**config.mk**
```make
export PLATFORM = asap7
export DESIGN_NAME = msg_transmit_simulation
export DESIGN_NICKNAME = d
export VERILOG_FILES = /design/src/rtl/msg_sim_pkg.sv /design/src/rtl/msg_transmit_simulation.sv
export SDC_FILE = /design/constraint.sdc
export NUM_CORES = 1
export LEC_CHECK = 0
export BUFFER_PORTS_ARGS = -buffer_cell BUFx2_ASAP7_75t_R
export CORE_MARGIN = 1.2
export CORE_UTILIZATION = 51
export CORNER = BC
export DETAILED_ROUTE_END_ITERATION = 12
export PLACE_DENSITY = 0.89
export SYNTH_ARGS = -nofsm -noshare
export SYNTH_HDL_FRONTEND = slang
export SYNTH_SLANG_ARGS = --single-unit
```
**constraint.sdc**
```tcl
# times in ps, capacitances in fF
create_clock -name sys_clk_i -period 270 [get_ports sys_clk_i]
set_input_delay 40.5 -clock sys_clk_i [delete_from_list [all_inputs] [get_ports sys_clk_i]]
set_output_delay 40.5 -clock sys_clk_i [all_outputs]
set_load 3 [all_outputs]
```
**src/rtl/msg_sim_pkg.sv**
```systemverilog
// Shared types, beat geometry, header field positions and length helpers for
// the synthetic upstream message generator.
package msg_sim_pkg;

  localparam int BEAT_BYTES = 16;
  localparam int BEAT_W     = 128;

  // LSB position of each header field inside the 128-bit header beat
  localparam int HDR_SYNC_LSB  = 96;  // 32 bits
  localparam int HDR_LEN_LSB   = 80;  // 16 bits
  localparam int HDR_TYPE_LSB  = 76;  //  4 bits
  localparam int HDR_RSVD_LSB  = 64;  // 12 bits, always zero
  localparam int HDR_CNT_LSB   = 48;  // 16 bits
  localparam int HDR_SRC_LSB   = 40;  //  8 bits
  localparam int HDR_DES_LSB   = 32;  //  8 bits
  localparam int HDR_DTYPE_LSB = 24;  //  8 bits
  localparam int HDR_CHAN_LSB  = 16;  //  8 bits
  localparam int HDR_FLEN_LSB  = 0;   // 16 bits

  typedef enum logic [1:0] {
    IDLE      = 2'd0,
    HEADER    = 2'd1,
    PAYLOAD   = 2'd2,
    DONE_WAIT = 2'd3
  } state_e;

  // Frame configuration captured at the start edge
  typedef struct packed {
    logic [31:0] sync;
    logic [15:0] frame_len;
    logic [3:0]  frame_type;
    logic [15:0] frame_cnt;
    logic [7:0]  src_id;
    logic [7:0]  des_id;
    logic [7:0]  data_type;
    logic [7:0]  data_channel;
    logic [15:0] field_len;
  } cfg_t;

  // Payload beat count: ceil(field_len/16), at most 4096
  function automatic logic [12:0] calc_beats(input logic [15:0] field_len);
    return 13'((17'(field_len) + 17'd15) >> 4);
  endfunction

  // Auto frame length: one header beat plus the payload beats, in bytes
  function automatic logic [15:0] calc_auto_len(input logic [12:0] beats);
    return 16'(17'd16 + {beats, 4'b0000});
  endfunction

endpackage

```
**src/rtl/msg_transmit_simulation.sv**
```systemverilog
// Synthetic upstream frame generator: on a rising edge of msg_sim_en_i emits
// one header beat followed by ceil(field_len/16) counting-pattern payload beats,
// pulsing done with the last beat. Dropping the enable mid-frame aborts.
module msg_transmit_simulation
  import msg_sim_pkg::*;
#(
  parameter logic [7:0] PAYLOAD_SEED = 8'h00
) (
  input  logic              sys_clk_i,
  input  logic              rst_n_i,
  input  logic              msg_sim_en_i,
  output logic              msg_done_pluse_o,
  input  logic [31:0]       sim_frame_header,
  input  logic [15:0]       sim_frame_len,
  input  logic [3:0]        sim_frame_type,
  input  logic [15:0]       sim_frame_cnt,
  input  logic [7:0]        sim_src_id,
  input  logic [7:0]        sim_des_id,
  input  logic [7:0]        sim_data_type,
  input  logic [7:0]        sim_data_channel,
  input  logic [15:0]       sim_data_field_len,
  output logic              msg_sim_vld_o,
  output logic [BEAT_W-1:0] msg_sim_data_o
);

  state_e            state_q, state_d;
  cfg_t              cfg_q, cfg_d;
  logic [12:0]       beat_idx_q, beat_idx_d;
  logic              en_q, en_d;
  logic              vld_q, vld_d;
  logic              done_q, done_d;
  logic [BEAT_W-1:0] data_q, data_d;

  logic [12:0]       num_beats;
  logic [15:0]       hdr_len;

  assign num_beats = calc_beats(cfg_q.field_len);
  assign hdr_len   = (cfg_q.frame_len != 16'h0000) ? cfg_q.frame_len
                                                   : calc_auto_len(num_beats);

  function automatic logic [BEAT_W-1:0] header_beat(input cfg_t c,
                                                    input logic [15:0] len);
    logic [BEAT_W-1:0] b;
    b = '0;
    b[HDR_SYNC_LSB  +: 32] = c.sync;
    b[HDR_LEN_LSB   +: 16] = len;
    b[HDR_TYPE_LSB  +: 4]  = c.frame_type;
    b[HDR_RSVD_LSB  +: 12] = 12'h000;
    b[HDR_CNT_LSB   +: 16] = c.frame_cnt;
    b[HDR_SRC_LSB   +: 8]  = c.src_id;
    b[HDR_DES_LSB   +: 8]  = c.des_id;
    b[HDR_DTYPE_LSB +: 8]  = c.data_type;
    b[HDR_CHAN_LSB  +: 8]  = c.data_channel;
    b[HDR_FLEN_LSB  +: 16] = c.field_len;
    return b;
  endfunction

  // Byte k of the payload is SEED+k; lanes past field_len are zero-filled.
  function automatic logic [BEAT_W-1:0] payload_beat(input logic [12:0] idx,
                                                     input logic [15:0] field_len);
    logic [BEAT_W-1:0] b;
    logic [16:0]       k;
    b = '0;
    for (int l = 0; l < BEAT_BYTES; l++) begin
      k = {idx, 4'b0000} + 17'(l);
      if (k < {1'b0, field_len}) begin
        b[BEAT_W-1-8*l -: 8] = PAYLOAD_SEED + k[7:0];
      end
    end
    return b;
  endfunction

  // Next-state and next-output computation for the frame sequencer
  always_comb begin
    // NOTE: every signal gets a default here so no path leaves one unassigned,
    // which would otherwise infer a latch.
    state_d    = state_q;
    cfg_d      = cfg_q;
    beat_idx_d = beat_idx_q;
    en_d       = msg_sim_en_i;
    vld_d      = 1'b0;
    done_d     = 1'b0;
    data_d     = '0;

    unique case (state_q)
      IDLE: begin
        if (msg_sim_en_i && !en_q) begin
          cfg_d = '{sync:         sim_frame_header,
                    frame_len:    sim_frame_len,
                    frame_type:   sim_frame_type,
                    frame_cnt:    sim_frame_cnt,
                    src_id:       sim_src_id,
                    des_id:       sim_des_id,
                    data_type:    sim_data_type,
                    data_channel: sim_data_channel,
                    field_len:    sim_data_field_len};
          state_d = HEADER;
        end
      end
      HEADER: begin
        if (!msg_sim_en_i) begin
          state_d = IDLE;
        end else begin
          vld_d  = 1'b1;
          data_d = header_beat(cfg_q, hdr_len);
          if (num_beats != 13'd0) begin
            beat_idx_d = 13'd0;
            state_d    = PAYLOAD;
          end else begin
            done_d  = 1'b1;
            state_d = DONE_WAIT;
          end
        end
      end
      PAYLOAD: begin
        if (!msg_sim_en_i) begin
          state_d = IDLE;
        end else begin
          vld_d  = 1'b1;
          data_d = payload_beat(beat_idx_q, cfg_q.field_len);
          if (beat_idx_q == num_beats - 13'd1) begin
            done_d  = 1'b1;
            state_d = DONE_WAIT;
          end else begin
            beat_idx_d = beat_idx_q + 13'd1;
          end
        end
      end
      DONE_WAIT: begin
        if (!msg_sim_en_i) state_d = IDLE;
      end
      default: state_d = IDLE;
    endcase
  end

  // State, captured configuration and registered outputs
  always_ff @(posedge sys_clk_i or negedge rst_n_i) begin
    if (!rst_n_i) begin
      // NOTE: the captured configuration is reset too; it is only a few flops
      // and keeps the header deterministic after reset.
      state_q    <= IDLE;
      cfg_q      <= '0;
      beat_idx_q <= '0;
      en_q       <= 1'b0;
      vld_q      <= 1'b0;
      done_q     <= 1'b0;
      data_q     <= '0;
    end else begin
      // NOTE: non-blocking assignments so every flop samples pre-edge values.
      state_q    <= state_d;
      cfg_q      <= cfg_d;
      beat_idx_q <= beat_idx_d;
      en_q       <= en_d;
      vld_q      <= vld_d;
      done_q     <= done_d;
      data_q     <= data_d;
    end
  end

  assign msg_sim_vld_o    = vld_q;
  assign msg_sim_data_o   = data_q;
  assign msg_done_pluse_o = done_q;

endmodule

```
=== Word-level counts from Yosys, hierarchy flattened ===
Index checks and enable logic that the tools add are counted.
Widths: inputs -> output; s select.

* Logic and storage cells: 110
* Flip-flop bits (word level): 262
* Bits of input ports: 119
* Output and inout bits: 130

* Reductions and logical operators: 10
* Eq/ne operators: 11
* Magnitude comparators: 16
* $add $sub $neg: 19
* Mux-type cells: 39

{| class="wikitable"
|+ Operator list
! kind !! count
|-
| $lt 17x16->1 || 16
|-
| $mux 128 || 2
|-
| $pmux 128 s2 || 1
|-
| $add 17x4->17 const B || 8
|-
| $mux 8 || 16
|-
| $add 17x3->17 const B || 4
|-
| $mux 13 || 4
|-
| $add 17x2->17 const B || 2
|-
| $pmux 13 s2 || 1
|-
| $add 16x4->17 const B || 1
|-
| $add 17x1->17 const B || 1
|-
| $add 5x16->16 const A || 1
|-
| $mux 16 || 1
|-
| $reduce_bool 16->1 || 1
|-
| $add 13x1->13 const B || 1
|-
| $eq 13x13->1 || 1
|-
| $reduce_bool 13->1 || 1
|-
| $sub 13x1->13 const B || 1
|-
| $ne 2x2->1 const B || 6
|-
| $mux 2 || 5
|-
| $pmux 2 s4 || 1
|-
| $mux 1 || 7
|-
| $reduce_and 5->1 || 1
|-
| $eq 2x2->1 const B || 2
|-
| other kinds (10) || 10
|}

=== Logic depth before layout (Yosys ltp) ===
Gate-level depths: netlist of the first run.

* Word-level depth: 6
* Mapped depth: 12
* Mapped depth without buffers: 9

=== Worst setup path before layout of the first run ===
Ideal clock, no wire load.

* Path type: flip-flop to flip-flop
* From: reg cfg_q[4] (netlist name)
* To: reg state_q[0]
* Period minus slack after synthesis: 309.6 ps
* Data required time: 255.4 ps
* Buffers on the path: 3
* Library setup time: 14.6 ps
* Data arrival time: 295.0 ps
* Cell stages (with the launch flop): 13
* Setup slack: -39.6 ps
* Cell sequence: DFFASRHQNx1 -> BUFx6f -> AND5x1 -> BUFx3 -> AND4x1 -> XNOR2x2 -> OR4x1 -> OR4x1 -> OR3x1 -> OA21x2 -> BUFx12f -> NAND2x1 -> AND2x2

* Word-level cells in the longest chain between the ends: 5
* Elaborated cells between the ends (all ways): 9
* Classes of those cells: 2 x add/sub; 2 x eq/ne; 3 x mux; 2 x reduce/logical

{| class="wikitable"
|+ Ends and longest elaborated chain
! what !! line !! text
|-
| start, declared || msg_transmit_simulation.sv:27 || <nowiki>cfg_t cfg_q, cfg_d;</nowiki>
|-
| start signal, assigned || msg_transmit_simulation.sv:151 || <nowiki>cfg_q <= cfg_d;</nowiki>
|-
| $add 16x4->17 * || msg_sim_pkg.sv:42 || <nowiki>return 13'((17'(field_len) + 17'd15) >> 4);</nowiki>
|-
| $sub 13x1->13 or $reduce_bool 13->1 (tied branches) || msg_transmit_simulation.sv:121, msg_transmit_simulation.sv:106 ||
|-
| $eq 13x13->1 or $mux 1 (tied branches) || msg_transmit_simulation.sv:121, msg_transmit_simulation.sv:106 ||
|-
| $ne 3x3->1 (no source line) or $mux 2 (tied branches) || -- ||
|-
| $reduce_and 3->1 (no source line) or $pmux 2 s4 (tied branches) || -- ||
|-
| end signal, assigned || msg_transmit_simulation.sv:150 || <nowiki>state_q <= state_d;</nowiki>
|-
| end, declared || msg_transmit_simulation.sv:26 || <nowiki>state_e state_q, state_d;</nowiki>
|}

Every way passes the cells marked *; elsewhere a longest branch is shown, timed or not.
A chain may end at the register's enable or synchronous reset.

=== Worst setup path in the final report of the first run ===
* From: reg cfg_q[4] (netlist name)
* To: reg beat_idx_q[1]

* Word-level cells in the longest chain between the ends: 5
* Elaborated cells between the ends (all ways): 7
* Classes of those cells: 2 x add/sub; 3 x eq/ne; 2 x reduce/logical

{| class="wikitable"
|+ Ends and longest elaborated chain
! what !! line !! text
|-
| $add 16x4->17 * || msg_sim_pkg.sv:42 ||
|-
| $sub 13x1->13 || msg_transmit_simulation.sv:121 || <nowiki>if (beat_idx_q == num_beats - 13'd1) begin</nowiki>
|-
| $eq 13x13->1 || msg_transmit_simulation.sv:121 ||
|-
| $ne 2x2->1 (no source line) || -- ||
|-
| $reduce_and 5->1 (no source line) * || -- ||
|-
| end signal, assigned || msg_transmit_simulation.sv:152 || <nowiki>beat_idx_q <= beat_idx_d;</nowiki>
|-
| end, declared || msg_transmit_simulation.sv:28 || <nowiki>logic [12:0] beat_idx_q, beat_idx_d;</nowiki>
|}

Marked as above.

==> impl_metrics.ini, run 1 <==
[worst_hold_path]
min_path_type = primary input to flop

[layout]
layout_commonest_cell = BUFx2
final_layout_size_suffix_gt1_share_pct = 43.6
areaGrowthSynthToFinish_pct = 40.9
multi_input_area_um2 = 65.7
area.sequential_um2 = 97.0
antenna-diode-count = 0
final-instance-count-excl-fill = 2193
fill_cells = 1319
final_net_count = 2158
layout.cells.most_common_list = BUFx2 (580), DFFASRHQNx1 (256), TIEHIx1 (256)

[drt]
vias_per_cell = 6.76
routed-via-count = 14800
postRouteAntennaNets = 0
drt-initial-drc-count = 377
postRouteWirelength_mm = 5.08
drt_pass1_iterations = 4
drc = 0
avgRoutedWirePerCell_um = 2.32

[setup_path]
end_kind = flop
rrSetupSlack_ps = -41
endpoint = beat_idx_q[1]
critical_path_required_ps = 330
reg2reg_depth = 10
worstSetupStartpointType = flop
crit_type = flop to flop
worstSetupStartpoint = cfg_q[4]
worstReg2RegStart = cfg_q[4]
worstPathMaxFanout = 8
arrival_ps = 370
reg2reg_to = beat_idx_q[1]

[logic_synthesis]
asyncSetResetFlopFracSynth_pct = 100
post_synth_main_area_contributors = DFFASRHQNx1 (55%), AO21x1 (6.9%), NOR2x1 (6.8%), OAI22x1 (4.6%), INVx1 (4.0%)
post_synth.cell_area_avg_um2 = 0.156
ys_types = 47
ys_seq_area_share_pct = 55.1
synth_seq_cells = 256
postSynthCellCount = 1126
mapped_cell_area_um2 = 176
ys_dominant_reg_cell = DFFASRHQNx1
netlist.top_cell.by_area = DFFASRHQNx1
synth_warnings = 1
synth_top_cell_area_share_pct = 55.1

[place]
place.detailed.instances = 1806
gpl.final_weighted_congestion = 0.607
port_buffers = 245
detailedPlacementHpwl_mm = 3.26

[timing]
grt_setup_unrepaired = yes
final.setup.worst_slack_ps = -40.8
final-setup-viol-count = 70
hold_violations = 0
report.final.slew_viol_count = 0
final.period_utilization_pct = 115
tightestPinTransition_ps = 191
timing.max_slew.rel_slack_pct = 40.4
fmax_mhz = 3220
skew_ps = 8.46
timing.final.crit_period_ps = 311

[clock_tree]
clk_transition_reported_paths_ps = 13
tritoncts_num_sinks = 256
cts_tree = built
htree_num_levels = 1
clockRootBuffer = BUFx4
cts.path.max_buffers = 3
clock_latency_on_the_worst_skew_pair_ps = 80
cts_buffers = 29

[grt]
grt_first_pass_wirelength_mm = 7.52
global_route.usage.total_pct = 13.5
gr-total-overflow = 0
grt_start_max_net_pins = 57
grt_pass1_vias = 14200

[power]
ir_drop_uv = 5160
total_power_uw = 4230
p_per_area_nw_per_um2 = 17100
leakage_power_uw = 0.123

[run_status]
status = finished, violations left
failed_checks = negative setup slack

[floorplan]
fp.dieArea_um2 = 440
start_util_pct = 51.7
dieWidth_um = 21.0
placement_rows = 68
die-height_um = 21.0
ports = 249
floorplan.core_area_um2 = 340

[run]
timing.max_cap.violations = 0
## worst min-delay path by stage
| stage | from | to | slack (ps) | cells past startpoint |
|---|---|---|---|---|
| final | sim_frame_len[14] | cfg_q[82] | 2 | 4 |
| after detailed placement | cfg_q[26] | msg_sim_data_o[26] | 39 | 1 |
| after CTS | sim_frame_header[31] | cfg_q[115] | 0.04 | 4 |
| after global placement | cfg_q[100] | msg_sim_data_o[112] | 39 | 1 |
| after floorplan | rst_n_i | beat_idx_q[0] | 24 | 0 |
| after global routing | sim_frame_header[14] | cfg_q[98] | -0.3 | 4 |
## timing repair
action | 4_1_cts | 5_1_grt
endpoints found under the hold margin | 172 | 17
setup endpoints to repair | 85 | 89
hold buffers | 311 | 17
resized for setup | 12 | 9
gates cloned | 0 | 0
setup buffers | 7 | 9
pin swaps | 41 | 19
## critical path, stage by stage (launching register included)
cell,delay (ps)
DFFASRHQNx1,51
AND5x2,38
AND4x1,31
AND2x2,19
XNOR2x2,25
OR4x1,29
OR3x1,22
OA21x2,28
BUFx6f,20
OAI21x1,6
AO32x1,19
## synthesized netlist by cell type, types with 2 or more instances
cell,number
AOI21x1,9
OR4x1,7
AO21x2,7
AO211x2,3
BUFx2,66
AO32x1,9
OAI22x1,55
BUFx3,6
BUFx4f,3
NOR3x1,2
AO221x1,3
OR5x1,2
BUFx6f,6
AND3x1,22
XOR2x2,4
AND4x1,11
INVx1,162
OR3x1,19
DFFASRHQNx1,256
AO21x1,139
OAI21x1,35
OA211x2,5
AND5x1,9
AO22x1,6
OR2x2,12
OA21x2,22
NAND2x1,28
XNOR2x1,5
NOR2x1,136
AND2x2,36
XNOR2x2,25
## cells by family (layout without fill, tap and decap cells)
family / after synthesis / in the layout / synth area share, %
AOI/OAI and AO/OA: 297 / 297 / 18.5
other: 2 / 259 / 0.0497
DFF: 256 / 256 / 55.1
and+or+nand+nor: 291 / 291 / 15.2
adders and majority gates: 1 / 1 / 0.0746
xor gates and xnor gates: 34 / 34 / 3.14
buffers and inverters: 245 / 919 / 7.94
## report_power, final
| part | leakage [uW] | switching (uW) | total [uW] | internal, uW |
|---|---|---|---|---|
| logic | 0.0892 | 715 | 1490 | 777 |
| registers | 0.0276 | 202 | 1570 | 1370 |
| clock network | 0.00606 | 528 | 1170 | 645 |
| total | 0.123 | 1450 | 4230 | 2790 |
## sequential cells by signal (all words and copies together), names as in the netlist
| name | flops |
|---|---|
| state_q | 2 |
| beat_idx_q | 13 |
| msg_sim_data_o | 122 |
| msg_sim_vld_o | 1 |
| cfg_q | 116 |
| msg_done_pluse_o | 1 |
| en_q | 1 |
## per-layer routing
metal / vias to the layer above / routed length [um] / global-route usage (%) / part of all wire (%)
M1: 5220 / - / - / -
M4: 260 / 760 / 3.54 / 15
M3: 1547 / 2670 / 30.4 / 53
M2: 7790 / 1380 / 27.5 / 27
M7: - / 6 / 0 / 0.12
M6: 2 / 2 / 0 / 0.039
M5: 4 / 257 / 4.01 / 5.1
## layout make-up
type	count	share of cell area (%)
Clock buffer	44	2.74
Timing Repair Buffer	707	22.4
Sequential cell	256	39.2
Inverter	163	2.88
Clock inverter	5	0.171
Tap cell	136	1.60
Tie cell	259	4.57
Multi-Input combinational cell	623	26.5
## through the flow
stage / setup TNS, ps / utilization, % / hold slack (ps) / setup WS [ps] / instance area, um2
2_1_floorplan: -543 / - / 23.6 / -31.0 / 188
3_3_place_gp: -785 / 63.3 / 38.8 / -29.8 / 215
3_5_place_dp: -1063 / 63.3 / 39.2 / -32.9 / 215
4_1_cts: -1016 / 72.4 / 0.0405 / -35.7 / 246
5_1_grt: -1396 / 72.9 / -0.264 / -44.3 / 248
6_report: -1079 / 72.9 / 2.12 / -40.8 / 248
No activity file was read; power rests on OpenSTA's default activity.
==> run 2, diff against run 1 <==
Settings changed: RECOVER_POWER set to 100.
==> run 2 against run 1 <==
Net effect: the flow still finishes with violations (negative setup slack); sequential power barely moved; final cell count did not move; power fell by 0.22%; fmax fell by 0.38%; routed wire length barely moved; via count rose by 0.31%; first-iteration DRC count rose by 11%; clock skew rose by 0.26 ps; critical endpoint unchanged; combinational power barely moved.
==> impl_metrics.ini, run 2 (same netlist as run 1, synthesis figures left out) <==
[clock_tree]
tritoncts_num_sinks = 256
htree_num_levels = 1
cts_tree = built
clockRootBuffer = BUFx4
clock_latency_on_the_worst_skew_pair_ps = 80
cts_buffers = 29
cts.path.max_buffers = 3
clk_transition_reported_paths_ps = 12

[place]
placedInstanceArea_um2 = 215
port_buffers = 245
gpl.final_weighted_congestion = 0.607
detailedPlacementHpwl_mm = 3.26
preCtsSetupSlack_ps = -32.9

[layout]
layout.cells.most_common_list = BUFx2 (595), DFFASRHQNx1 (256), TIEHIx1 (256)
final_net_count = 2158
largest_register_ffs = 122
layout.cell_area.non_filler_um2 = 247
antenna-diode-count = 0
layout_commonest_cell = BUFx2
final_layout_size_suffix_gt1_share_pct = 43.6
areaGrowthSynthToFinish_pct = 40.3

[run_status]
failed_checks = negative setup slack
status = finished, violations left

[worst_hold_path]
min_path_type = primary input to flop
worst_hold_path.num_cells = 4
whs_endpoint = cfg_q[13]
hold_path_startpoint = sim_data_field_len[13]

[timing]
skew_ps = 8.72
final.setup.worst_slack_ps = -42.0
timing.final.crit_period_ps = 312
report.final.slew_viol_count = 0
timing.max_slew.rel_slack_pct = 17.1
grt_setup_unrepaired = yes
tightestPinTransition_ps = 265
fmax_mhz = 3210
final.period_utilization_pct = 116
hold_slack_ps = 2.60
hold_violations = 0
final-setup-viol-count = 143

[setup_path]
reg2reg_to = beat_idx_q[1]
rrSetupSlack_ps = -42
crit_type = flop to flop
critical_path_required_ps = 330
worstSetupStartpointType = flop
cp.buffers_inverters = 1
arrival_ps = 372
worstPathMaxFanout = 8
reg2reg_depth = 10
timing.critical_path.slowest_cell_delay_ps = 51
timing.critical_path.slowest_stage_cell = DFFASRHQNx1
worstPathCellList = AND5x2 > AND4x1 > AND2x2 > XNOR2x2 > OR4x1 > OR3x1 > OA21x2 > BUFx6f > OAI21x1 > AO32x1
end_kind = flop
worstReg2RegStart = cfg_q[4]
critical-path-top-delay-family = simple AND/OR/NAND/NOR gates

[floorplan]
ports = 249
fp.dieArea_um2 = 440
floorplan.core_area_um2 = 340
placement_rows = 68
start_util_pct = 51.7
dieWidth_um = 21.0
die-height_um = 21.0

[grt]
gr-total-overflow = 0
grt_start_max_net_pins = 57
grt_first_pass_wirelength_mm = 7.52
routing_usage_on_m3_pct = 30.4
grt_pass1_vias = 14200
grtUsagem4_pct = 3.54
global_route.usage.total_pct = 13.5
global_route.peak_usage_layer = M3
grt_util_m2_pct = 27.5

[power]
leakage_power_uw = 0.121
ir_drop_uv = 5150
p_per_area_nw_per_um2 = 17100

[drt]
postRouteAntennaNets = 0
avgRoutedWirePerCell_um = 2.32
drc = 0
postRouteWirelength_mm = 5.08
drt-initial-drc-count = 417
drt_pass1_iterations = 4
vias_per_cell = 6.78
routed-via-count = 14900

[run]
timing.max_cap.violations = 0
-- run 2: worst register-to-register path, stage by stage (launching register included) --
cell	delay, ps
DFFASRHQNx1	51
AND5x2	38
AND4x1	33
AND2x2	19
XNOR2x2	25
OR4x1	29
OR3x1	22
OA21x2	29
BUFx6f	22
OAI21x1	6
AO32x1	19
-- run 2: how the worst max path moves through the flow --
stage	cells after the start	slack, ps	startpoint	end
floorplan	11	-31	cfg_q[3]	beat_idx_q[6]
global placement	10	-30	cfg_q[3]	beat_idx_q[11]
detailed placement	10	-33	cfg_q[3]	beat_idx_q[8]
CTS	10	-36	cfg_q[3]	beat_idx_q[1]
global route	10	-44	cfg_q[4]	beat_idx_q[1]
finish	10	-42	cfg_q[4]	beat_idx_q[1]
-- run 2: where the power goes --
part | leakage, uW | switching [uW] | internal [uW]
Clock | 0.00606 | 530 | 645
Combinational | 0.0878 | 713 | 767
Sequential | 0.0276 | 202 | 1370
-- run 2: layout make-up --
| type | instances | area (um2) |
|---|---|---|
| clock buffer | 44 | 6.78 |
| clock inverter | 5 | 0.423 |
| multi-input combinational | 623 | 65.6 |
| inverter | 163 | 7.14 |
| sequential | 256 | 97.0 |
| tap | 136 | 3.97 |
| tie | 259 | 11.3 |
| timing repair buffer | 707 | 54.6 |
| fill | 1331 | 93.2 |
-- run 2: repair_timing --
| item | in CTS | in global routing |
|---|---|---|
| endpoints found under the setup margin | 85 | 89 |
| pin swaps | 41 | 19 |
| hold buffers | 311 | 17 |
| endpoints found under the hold margin | 172 | 17 |
| setup buffers | 7 | 9 |
| gates resized for setup | 12 | 9 |
| cloned | 0 | 0 |
-- run 2: metal layers --
| metal | wire length [um] | vias up | share of wire (%) |
|---|---|---|---|
| M1 | - | 5221 | - |
| M2 | 1390 | 7840 | 27 |
| M3 | 2680 | 1535 | 53 |
| M4 | 751 | 269 | 15 |
| M5 | 265 | 4 | 5.2 |
| M6 | 3 | 0 | 0.059 |
| M7 | 0 | - | 0 |
-- run 2: stage by stage --
stage                     total power [uW]  util, %  cells  setup TNS (ps)
after floorplan                       2480        -   1383            -543
after global placement                2780     63.3   1806            -785
after detailed placement              2810     63.3   1806           -1063
after CTS                             4160     72.4   2172           -1016
after global routing                  4320     72.6   2193           -2755
final                                 4230     72.6   2193           -1908
==> run 3, diff against run 2 <==
Settings changed: CAP_MARGIN set to 20, CORE_UTILIZATION 51 to 35, PLACE_DENSITY 0.89 to 0.69.
==> run 3 against run 2 <==
Net effect: the flow still finishes with violations (negative setup slack); first-iteration DRC count down 18%; sequential share of layout area up 1.2 points; power down 6.3%; core utilization down 24 points; hold slack better by 1.7 ps; global-route usage down 4.6 points; register-to-register slack better by 8 ps; critical endpoint unchanged.
==> impl_metrics.ini, run 3 (same netlist as run 1, synthesis figures left out) <==
[run_status]
status = finished, violations left
failed_checks = negative setup slack

[grt]
grt_util_m2_pct = 20.4
routing_usage_on_m3_pct = 18.7
grtUsagem4_pct = 1.95
global_route.usage.total_pct = 8.91
global_route.peak_usage_layer = M2
grt_first_pass_wirelength_mm = 7.00
grt_start_max_net_pins = 53
grt_pass1_vias = 12700
gr-total-overflow = 0

[setup_path]
arrival_ps = 352
worstReg2RegStart = cfg_q[4]
worstPathCellList = OR4x2 > NOR3x2 > XNOR2x2 > OR3x1 > OA211x2 > OR3x1 > OA21x2 > BUFx3 > OAI21x1 > AO32x1
crit_type = flop to flop
crit_top_cell = OR3x1
worstPathMaxFanout = 8
critical_path_required_ps = 318
worstSetupStartpoint = cfg_q[4]
timing.critical_path.slowest_stage_cell = DFFASRHQNx1
worstSetupStartpointType = flop
end_kind = flop
timing.critical_path.slowest_cell_delay_ps = 52

[timing]
hold_violations = 0
timing.final.crit_period_ps = 304
grt_setup_unrepaired = yes
final-setup-viol-count = 151
report.final.slew_viol_count = 0
final.setup.worst_slack_ps = -33.8
skew_ps = 9.31
final.period_utilization_pct = 113
timing.max_slew.rel_slack_pct = 36.6
hold_slack_ps = 4.27
tightestPinTransition_ps = 203
fmax_mhz = 3290

[drt]
routed-via-count = 13600
avgRoutedWirePerCell_um = 2.21
m4_length_um = 501
vias_per_cell = 6.49
drt_pass1_iterations = 5
postRouteAntennaNets = 0
drt-initial-drc-count = 344
drc = 0
postRouteWirelength_mm = 4.65
m3_length_mm = 2.33
detail_route.wirelength.m2_mm = 1.62

[clock_tree]
htree_num_levels = 1
clockRootBuffer = BUFx8
cts.path.max_buffers = 3
tritoncts_num_sinks = 256
cts_buffers = 15
cts_tree = built
clock_latency_on_the_worst_skew_pair_ps = 68
clk_transition_reported_paths_ps = 15

[layout]
final_net_count = 2048
final_layout_size_suffix_gt1_share_pct = 40.4
antenna-diode-count = 0
areaGrowthSynthToFinish_pct = 36.1
finalCoreUtilization_pct = 48.4
largest_register_ffs = 122
layout.cells.most_common_list = BUFx2 (486), DFFASRHQNx1 (256), TIEHIx1 (256)
layout_commonest_cell = BUFx2

[place]
gpl.final_weighted_congestion = 0.582
detailedPlacementHpwl_mm = 3.45
port_buffers = 245

[power]
leakage_power_uw = 0.117
ir_drop_uv = 7330
p_per_area_nw_per_um2 = 16500

[floorplan]
ports = 249
floorplan.core_area_um2 = 495
die-height_um = 24.8
placement_rows = 82
fp.dieArea_um2 = 616
start_util_pct = 35.6
dieWidth_um = 24.8

[run]
timing.max_cap.violations = 0

[worst_hold_path]
min_path_type = primary input to flop
hold_path_startpoint = sim_data_type[2]
==> run 3: cell count changes in the layout (fill, tap and decap cells not counted), sizes merged <==
cell / delta
BUF: -122
INV: +3
==> run 3: final cells by class <==
class | instances | area (um2)
Fill cell | 2388 | 255
Sequential cell | 256 | 97.0
Multi-Input combinational cell | 623 | 66.1
Timing Repair Buffer | 611 | 47.6
Tie cell | 259 | 11.3
Inverter | 163 | 7.16
Clock buffer | 18 | 4.80
Tap cell | 164 | 4.78
Clock inverter | 8 | 0.744
==> run 3: path summary, 6_finish.rpt <==
kind                       slack [ps]                 end  depth (start not counted)
max                               -34       beat_idx_q[1]                         10
min                                 4           cfg_q[26]                          3
max reg2reg                       -34       beat_idx_q[1]                         10
min reg2reg                        32  msg_sim_data_o[16]                          1
max in group asynchronous         109  msg_sim_data_o[83]                          4
min in group asynchronous          18           cfg_q[29]                          3
==> run 3: through the flow <==
step	worst slack, ps	power [uW]	instance area, um2	setup TNS, ps	std cells
global route	-36.2	4080	240	-3068	2102
floorplan	-31.0	2480	188	-543	1383
global placement	-27.7	2810	216	-614	1839
detailed placement	-32.3	2830	216	-857	1839
finish	-33.8	3960	240	-1579	2102
CTS	-32.4	3960	239	-667	2093
==> run 3: worst max-delay path: cells and delay by family (launching register included) <==
family	cells	cell delay [ps]
xor gates and xnor gates	1	32
and+or+nand+nor	4	106
buffers and inverters	1	19
DFF	1	52
AOI/OAI and AO/OA	4	73
==> run 3: timing repair <==
action,4_1_cts,5_1_grt
resized for setup,14,9
hold endpoints to repair,164,5
hold buffers,216,5
setup buffers,12,7
pin swaps,18,23
endpoints found under the setup margin,75,95
gates cloned,0,0
==> run 3: power breakdown <==
part           leakage (uW)  internal [uW]  switching [uW]
clock               0.00529            515             527
combinational        0.0843            693             667
sequential           0.0276           1370             193
==> run 3: metal layers <==
metal  up-vias  share of wire [%]
M2        7534                 35
M7           -                  0
M5           0                4.3
M1        4988                  -
M4         181                 11
M6           0                  0
M3         944                 50
